**config.mk**
```make
export PLATFORM = ihp-sg13g2
export DESIGN_NAME = btb_assoc
export DESIGN_NICKNAME = d
export VERILOG_FILES = /design/src/rtl/btb_pkg.sv /design/src/rtl/btb_repl.sv /design/src/rtl/btb_assoc.sv
export SDC_FILE = /design/constraint.sdc
export NUM_CORES = 2
export LEC_CHECK = 0
export BUFFER_PORTS_ARGS = -buffer_cell sg13g2_buf_2
export CORE_MARGIN = 35
export CORE_UTILIZATION = 50
export DETAILED_ROUTE_END_ITERATION = 8
export PLACE_DENSITY = 0.68
export SETUP_SLACK_MARGIN = 0.2
export SYNTH_ARGS = -nofsm -noshare
export SYNTH_HDL_FRONTEND = slang
export SYNTH_SLANG_ARGS = --single-unit
```
**constraint.sdc**
```tcl
create_clock -name clk -period 3.3 [get_ports clk]
set_input_delay 0.66 -clock clk [delete_from_list [all_inputs] [get_ports clk]]
set_output_delay 0.66 -clock clk [all_outputs]
set_load 0.05 [all_outputs]
```
**src/rtl/btb_pkg.sv**
```systemverilog
// Shared types for the set-associative branch target buffer.
// BTB_COUNTER_EN enables the per-way 2-bit taken counters.
package btb_pkg;

  typedef enum logic {
    IDLE  = 1'b0,
    FLUSH = 1'b1
  } btb_state_e;

  typedef enum logic [1:0] {
    CTR_SNT = 2'b00,
    CTR_WNT = 2'b01,
    CTR_WT  = 2'b10,
    CTR_ST  = 2'b11
  } btb_ctr_e;

  function automatic btb_ctr_e ctr_update(input btb_ctr_e c, input logic taken);
    logic [1:0] v;
    v = c;
    if (taken) v = (v == 2'b11) ? v : v + 2'd1;
    else       v = (v == 2'b00) ? v : v - 2'd1;
    return btb_ctr_e'(v);
  endfunction

endpackage

```
**src/rtl/btb_repl.sv**
```systemverilog
// Victim selection for one BTB set: lowest invalid way first, otherwise the
// set's round-robin pointer. victim_valid flags that a live entry is replaced.
module btb_repl #(
  parameter int NUM_WAYS = 2,
  parameter int WAY_W    = 1
) (
  input  logic [NUM_WAYS-1:0] valid,
  input  logic [WAY_W-1:0]    rr_ptr,
  output logic [WAY_W-1:0]    victim,
  output logic                victim_valid
);

  always_comb begin
    victim       = rr_ptr;
    victim_valid = 1'b1;
    for (int w = NUM_WAYS - 1; w >= 0; w--) begin
      if (!valid[w]) begin
        victim       = WAY_W'(w);
        victim_valid = 1'b0;
      end
    end
  end

endmodule

```
**src/rtl/btb_assoc.sv**
```systemverilog
// Set-associative branch target buffer: combinational lookup on IF_pc,
// update/allocate on ID_pc, one-set-per-cycle flush. Macro: BTB_COUNTER_EN.
//
//   state | meaning
//   IDLE  | lookups and writes serviced
//   FLUSH | clearing set flush_idx_q each cycle, busy high, writes dropped
module btb_assoc
  import btb_pkg::*;
#(
  parameter int NUM_SETS = 16,
  parameter int NUM_WAYS = 2,
  parameter int PC_WIDTH = 32
) (
  input  logic                clk,
  input  logic                rst_n,
  input  logic [PC_WIDTH-1:0] IF_pc,
  input  logic [PC_WIDTH-1:0] ID_pc,
  input  logic                write,
  input  logic                ID_Branch,
  input  logic                ID_Jump,
  input  logic                ID_taken,
  input  logic [PC_WIDTH-1:0] pc_imm_in,
  input  logic                flush,
  output logic                hit,
  output logic                IF_Branch,
  output logic                IF_Jump,
  output logic                IF_taken,
  output logic [PC_WIDTH-1:0] pc_imm_out,
  output logic                busy
);

  localparam int SET_W = $clog2(NUM_SETS);
  localparam int WAY_W = (NUM_WAYS > 1) ? $clog2(NUM_WAYS) : 1;
  localparam int TAG_W = PC_WIDTH - 2 - SET_W;

  btb_state_e          state_q;
  logic [SET_W-1:0]    flush_idx_q;
  logic [NUM_WAYS-1:0] valid_q  [NUM_SETS];
  logic [WAY_W-1:0]    rr_q     [NUM_SETS];
  logic [TAG_W-1:0]    tag_q    [NUM_SETS][NUM_WAYS];
  logic [PC_WIDTH-1:0] target_q [NUM_SETS][NUM_WAYS];
  logic                br_q     [NUM_SETS][NUM_WAYS];
  logic                jmp_q    [NUM_SETS][NUM_WAYS];

  logic [SET_W-1:0] if_set, id_set;
  logic [TAG_W-1:0] if_tag, id_tag;
  logic             if_hit, id_hit;
  logic [WAY_W-1:0] if_way, id_way;
  logic [WAY_W-1:0] victim, wr_way, rr_cur, rr_next;
  logic             victim_valid;
  logic             do_write;

  assign if_set = IF_pc[2 +: SET_W];
  assign if_tag = IF_pc[PC_WIDTH-1 -: TAG_W];
  assign id_set = ID_pc[2 +: SET_W];
  assign id_tag = ID_pc[PC_WIDTH-1 -: TAG_W];

  // Lowest matching way wins on both ports.
  always_comb begin
    if_hit = 1'b0;
    if_way = '0;
    id_hit = 1'b0;
    id_way = '0;
    for (int w = NUM_WAYS - 1; w >= 0; w--) begin
      if (valid_q[if_set][w] && tag_q[if_set][w] == if_tag) begin
        if_hit = 1'b1;
        if_way = WAY_W'(w);
      end
      if (valid_q[id_set][w] && tag_q[id_set][w] == id_tag) begin
        id_hit = 1'b1;
        id_way = WAY_W'(w);
      end
    end
  end

  btb_repl #(
    .NUM_WAYS (NUM_WAYS),
    .WAY_W    (WAY_W)
  ) u_repl (
    .valid        (valid_q[id_set]),
    .rr_ptr       (rr_q[id_set]),
    .victim       (victim),
    .victim_valid (victim_valid)
  );

  assign busy     = (state_q == FLUSH);
  assign do_write = write && !busy;
  assign wr_way   = id_hit ? id_way : victim;
  assign rr_cur   = rr_q[id_set];
  assign rr_next  = (rr_cur == WAY_W'(NUM_WAYS - 1)) ? '0 : rr_cur + WAY_W'(1);

  always_ff @(posedge clk or negedge rst_n) begin
    if (!rst_n) begin
      state_q     <= IDLE;
      flush_idx_q <= '0;
      for (int s = 0; s < NUM_SETS; s++) begin
        valid_q[s] <= '0;
        rr_q[s]    <= '0;
      end
    end else begin
      case (state_q)
        IDLE: begin
          if (flush) begin
            state_q     <= FLUSH;
            flush_idx_q <= '0;
          end
        end
        FLUSH: begin
          valid_q[flush_idx_q] <= '0;
          flush_idx_q          <= flush_idx_q + SET_W'(1);
          if (flush_idx_q == SET_W'(NUM_SETS - 1)) state_q <= IDLE;
        end
        default: state_q <= IDLE;
      endcase
      if (do_write) begin
        valid_q[id_set][wr_way] <= 1'b1;
        if (!id_hit && victim_valid) rr_q[id_set] <= rr_next;
      end
    end
  end

  // Payload is qualified by valid, so it needs no reset.
  always_ff @(posedge clk) begin
    if (do_write) begin
      tag_q[id_set][wr_way]    <= id_tag;
      target_q[id_set][wr_way] <= pc_imm_in;
      br_q[id_set][wr_way]     <= ID_Branch;
      jmp_q[id_set][wr_way]    <= ID_Jump;
    end
  end

  assign hit        = if_hit && !busy;
  assign pc_imm_out = hit ? target_q[if_set][if_way] : '0;
  assign IF_Branch  = hit && br_q[if_set][if_way];
  assign IF_Jump    = hit && jmp_q[if_set][if_way];

`ifdef BTB_COUNTER_EN
  btb_ctr_e   ctr_q [NUM_SETS][NUM_WAYS];
  logic [1:0] ctr_if;

  always_ff @(posedge clk) begin
    if (do_write) begin
      if (ID_Jump)     ctr_q[id_set][wr_way] <= CTR_ST;
      else if (id_hit) ctr_q[id_set][wr_way] <= ctr_update(ctr_q[id_set][wr_way], ID_taken);
      else             ctr_q[id_set][wr_way] <= ID_taken ? CTR_WT : CTR_WNT;
    end
  end

  assign ctr_if   = ctr_q[if_set][if_way];
  assign IF_taken = hit && ctr_if[1];

  logic unused_pc_bits;
  assign unused_pc_bits = ^{IF_pc[1:0], ID_pc[1:0]};
`else
  assign IF_taken = hit;

  logic unused_pc_bits;
  assign unused_pc_bits = ^{IF_pc[1:0], ID_pc[1:0], ID_taken};
`endif

endmodule
```
After elaboration in Yosys (flattened, before gate mapping)

Memory sizes are Yosys's and may differ from the RTL's.
Cells that the tools add are included.

Output and inout bits: 37
RAM bits: 1920
Input bits: 103
Memories kept: 4
Bits in registers: 53
Logic and storage cells: 138

Reductions and logical operators: 16
Equality and inequality tests: 6
Bitwise gates (word level): 9
Add/subtract/negate cells: 2
Order comparisons: 10
Multiplexer cells: 57

Memory list:

| memory   | words | bits a word | read ports | clocked after memory_dff | write ports | line            | source |
|---|---|---|---|---|---|---|---|
| target_q | 16    | 64          | 1          | 0                        | 1           | btb_assoc.sv:41 | `logic [PC_WIDTH-1:0] target_q [NUM_SETS][NUM_WAYS];` |
| tag_q    | 16    | 52          | 2          | 0                        | 1           | btb_assoc.sv:40 | `logic [TAG_W-1:0] tag_q [NUM_SETS][NUM_WAYS];` |
| br_q     | 16    | 2           | 1          | 0                        | 1           | btb_assoc.sv:42 | `logic br_q [NUM_SETS][NUM_WAYS];` |
| jmp_q    | 16    | 2           | 1          | 0                        | 1           | btb_assoc.sv:43 | `logic jmp_q [NUM_SETS][NUM_WAYS];` |

Operators with widths:

| cell                | count |
|---|---|
| $mux 32             | 7 |
| $eq 26x26->1        | 4 |
| $mux 64             | 1 |
| $mux 52             | 1 |
| $and 32x32->32      | 1 |
| $demux 32 s1        | 1 |
| $not 32->32         | 1 |
| $or 32x32->32       | 1 |
| $demux 26 s1        | 1 |
| $mux 1              | 26 |
| $mux 26             | 1 |
| $bmux 2 s4          | 2 |
| $bwmux 16           | 1 |
| $demux 2 s4         | 2 |
| $ge 5x5->1 const B  | 3 |
| $not 4->5           | 3 |
| $mux 2              | 7 |
| $logic_and 1x1->1   | 13 |
| $lt 5x1->1 const B  | 2 |
| $pmux 4 s2          | 1 |
| $add 4x1->4 const B | 1 |
| $bmux 1 s4          | 1 |
| $demux 1 s4         | 1 |
| $eq 4x4->1 const B  | 1 |
| other kinds (13)    | 17 |

Depth between registers and ports, before layout

Depth after elaboration: 16
Depth in mapped cells: 19
Depth with buffers taken out: 10

By module

Synthesis repeated with hierarchy kept, for this count alone.

Cells, all modules: 6517
Area, all modules: 187275.7 sq um

Modules (own cells, without submodules):

| module    | seq. area each (sq um) | cells an instance | instances | area an instance (sq um) |
|---|---|---|---|---|
| btb_assoc | 96654.9                | 6514              | 1         | 187248.5 |
| btb_repl  | 0.0                    | 3                 | 1         | 27.2 |

Worst setup path before layout

Ideal clock, no wire load.

Path kind: input to output
Start point: in IF_pc[4]
End point: out hit
Required time: 2.640 ns
Stages on the path: 11
Arrival: 2.672 ns
Slack: -0.032 ns
Buffers on the path: 4
Path through: buf_2 buf_4 buf_4 mux4_1 mux4_1 xnor2_1 nand4_1 nor4_1 nand4_1 a21oi_1 buf_1

Cells in the longest elaborated chain, start to end: 8
Elaborated cells between the ends (all ways): 12
Those cells by class: eq/ne (2); mux (5); bitwise (1); reduce/logical (3); memory (1)

Ends and longest elaborated chain:

| what                                                                  | line             | source |
|---|---|---|
| start: declaration                                                    | btb_assoc.sv:16  | `input logic [PC_WIDTH-1:0] IF_pc,` |
| parallel branches: the longest is 6 deep, another holds $mem_v2 16x52 | --               |  |
| $mux 1 (*)                                                            | btb_assoc.sv:65  | `if (valid_q[if_set][w] && tag_q[if_set][w] == if_tag) begin` |
| $logic_and 1x1->1 (*)                                                 | btb_assoc.sv:132 | `assign hit = if_hit && !busy;` |
| end: declaration                                                      | btb_assoc.sv:24  | `output logic hit,` |

Mark *: on every way between the ends. The select of a mux whose other input is x is not followed.

Worst setup path in the final report

Start point: in IF_pc[4]
End point: out pc_imm_out[15]

Cells in the longest elaborated chain, start to end: 12
Elaborated cells between the ends (all ways): 19
Those cells by class: eq/ne (2); mux (10); bitwise (2); reduce/logical (3); memory (2)

Ends and longest elaborated chain:

| what                                                                   | line             | source |
|---|---|---|
| parallel branches: the longest is 11 deep, another holds $mem_v2 16x52 | --               |  |
| $mux 32 (*)                                                            | btb_assoc.sv:133 | `assign pc_imm_out = hit ? target_q[if_set][if_way] : '0;` |
| end: declaration                                                       | btb_assoc.sv:28  | `output logic [PC_WIDTH-1:0] pc_imm_out,` |

Marks and branches as above.

==> flow_metrics.tcl <==
set metrics [dict create \
    rsz0062_at_grt "true" \
    cts_made_buffers 328 \
    drv_fanout 1 \
    crit_top_cell "buf_8" \
    pre_cts_slack_ns -1.28 \
    max_freq_mhz 246 \
    io_buffers 134 \
    total_power_mw 68.6 \
    avgSynthCellArea_um2 28.6 \
    syn_area_um2 187000 \
    criticalPathCategory "primary input to output pin" \
    critical_path.max_stage_delay_ns 0.27 \
    slowest_stage "mux4_1" \
    grt_pass1_vias 67000 \
    crit_chain "buf_16 -> buf_16 -> buf_2 -> buf_2 -> mux4_1 -> mux4_1 -> xnor2_1 -> buf_8 -> nand4_1 -> nor4_2 -> nand4_1 -> buf_4 -> buf_8 -> nand2b_1 -> nor2_2 -> buf_8 -> buf_8 -> buf_16 -> buf_16 -> a21o_2 -> buf_8" \
    grt_util_all_layers_pct 11.5 \
    cts_hold_buf 0 \
    drt_drc_violations_left 0 \
    final.min_clock_period_ns 4.07 \
    dieArea_um2 464000 \
    fin_skew_ns 0.0266 \
    post-route-period-util_pct 123 \
    arrival_ns 3.41 \
    synth_seq_area_share_pct 51.8 \
    nWellTaps 0 \
    setup_viol 36 \
    status "finished with violations" \
    p_per_area_nw_per_um2 303 \
    dp_hpwl_um 325000 \
    place_congestion 0.543 \
    worst_pin_slew_ns 0.542 \
    avgRoutedWirePerCell_um 44.6 \
    h-tree-depth 6 \
    r2r_slack_ns 0.34 \
    ys_ff_latch 1973 \
    worstHoldStart "valid_q[25]" \
    cts_tree "built" \
    drt_pass1_iterations 7 \
    synth_top_area_share_pct 51.8 \
    core_um2 369000 \
    layout-drive-gt1-share_pct 14.2 \
    ir_drop_mv 22.2 \
    rows 160 \
    die_width_um 681 \
    vias 62600 \
    violations "max-fanout violations, negative setup slack" \
    drv_cap 0 \
    clock_latency_ns 0.46 \
    ys_warn_count 1 \
    reg2reg_to "target_q[5][35]" \
    grt_remaining_overflow 0 \
    hold_path_class "register to register" \
    grt_pass1_wl_um 602000 \
    yosys_most_used_dff "dfrbpq_1" \
    finalWorstSetupSlack_ns -0.770 \
    slew-limit-headroom_pct 78.4 \
    start_kind "primary input" \
    antenna_cells 0 \
    critPathCaptureType "output pin" \
    area_growth_pct 21.4 \
    ys_types 36 \
    cts_sinks 1973 \
    power.leakage_nw 10800 \
    wirelength_um 427000 \
    worst-path-max-fanout 8 \
    cts.clk_slew.worst_paths_ns 0.02 \
    grt_start_max_net_pins 17 \
    reg2reg_depth 19 \
    io_pins 140 \
    drtIter0Drc 3586 \
    critPathRequiredTime_ns 2.64 \
    postRouteAntennaNets 0 \
    holdPathEnd "valid_q[25]" \
    hold_viol_final 0 \
    cts_buffer_depth 4 \
    nNetsFinal 9683 \
    synth.area.top_cells "dfrbpq_1 (52%), mux2_1 (21%), mux4_1 (15%), buf_16 (3.2%), buf_8 (2.0%)" \
    viasPerCell 6.53 \
    syn_inst 6525 \
    initial_utilization_pct 50.5 \
    hold_depth 2 \
    cts_root_buf "buf_16" \
    antenna_found_initial 5 \
    synth_top_area_cell "dfrbpq_1" \
    r2r-start "tag_q[11][51]" \
    dieHeight_um 681 \
    maxSlewViolCount 0 \
]
[cell families (layout without fill, tap and decap cells)]
group,count (synthesis),in the layout,share of synthesized area (%)
xor+xnor,112,112,0.871
simple gates,488,488,2.30
buf+inv,823,1967,7.56
other cells,1,1920,0.00389
flops,1973,1973,51.8
compound gates,254,254,1.43
mux,2874,2874,36.1
[routing by layer]
metal	wire length, um	part of all wire (%)	up-vias	track usage [%]
Metal5	661	0.15	-	0.0418
Metal4	13300	3.1	44	0.492
Metal3	196000	46	1349	19.4
Metal2	217000	51	30200	26.6
Metal1	-	-	31000	-
[how the worst max path moves through the flow]
stage | depth (start not counted) | endpoint | slack [ns] | startpoint
finish | 21 | pc_imm_out[15] | -0.77 | IF_pc[4]
CTS | 21 | pc_imm_out[25] | -0.80 | IF_pc[4]
global placement | 19 | pc_imm_out[25] | -1.30 | IF_pc[4]
global route | 19 | pc_imm_out[25] | -0.94 | IF_pc[4]
floorplan | 15 | pc_imm_out[11] | 0.17 | IF_pc[4]
detailed placement | 19 | pc_imm_out[25] | -1.28 | IF_pc[4]
[cells in the mapped netlist (all sizes together), types with 28 or more instances]
cell / instances
mux4: 759
nand2b: 71
dfrbpq: 1973
a21o: 56
nand2: 128
nand4: 28
a21oi: 74
nor2: 71
xor2: 28
mux2: 2115
xnor2: 84
inv: 42
o21ai: 64
a22oi: 43
nor2b: 70
buf: 781
nand3: 43
[final cells by class]
type | count | area (um^2)
clock buffer | 338 | 15300
timing repair buffer | 1587 | 24300
multi-input combinational | 3728 | 76200
sequential | 1973 | 96700
tie | 1920 | 13900
inverter | 42 | 232
fill | 16700 | 143000
[worst max-delay path: cells and delay by family]
family / cells / cell delay [ns]
buf+inv: 12 / 1.26
simple gates: 5 / 0.66
mux: 2 / 0.48
xor+xnor: 1 / 0.19
compound gates: 1 / 0.15
[stage by stage]
stage	hold slack [ns]	TNS, ns	cell area (um^2)	std cells	utilization [%]
after floorplan	0.275	0	201000	8444	-
after detailed placement	0.295	-1420.42	208000	9190	56.4
after global routing	0.186	-31.56	227000	9588	61.4
final	0.305	-25.32	227000	9588	61.4
after CTS	0.203	-25.74	225000	9556	61.0
after global placement	0.292	-1425.57	208000	9190	56.4
[placed cells by master (no fill, tap or decap), drive strengths merged, types with 12 or more instances in the layout]
master	n
mux2	2115
dfrbpq	1973
buf	1925
tiehi	1920
mux4	759
nand2	128
xnor2	84
a21oi	74
nand2b	71
nor2	71
nor2b	70
o21ai	64
a21o	56
a22oi	43
nand3	43
inv	42
nand4	28
xor2	28
and2	22
a221oi	17
or2	12
nor3	12
[sequential cells by signal, indices dropped and copies added (netlist names)]
name         cells
target_q      1024
tag_q          832
br_q            32
jmp_q           32
valid_q         32
rr_q            16
flush_idx_q      4
busy             1
[where the power goes]
part,switching [mW],internal [mW],total (mW)
clock,7.65,14.9,22.5
combinational,2.76,4.47,7.24
sequential,1.56,37.2,38.8
[timing repair]
item                        CTS  global route
setup endpoints to repair  1988          1786
pin swaps                    30            37
gates resized for setup     190           118
setup buffers                28            32
Note: power is estimated with default switching activity, not from simulation.
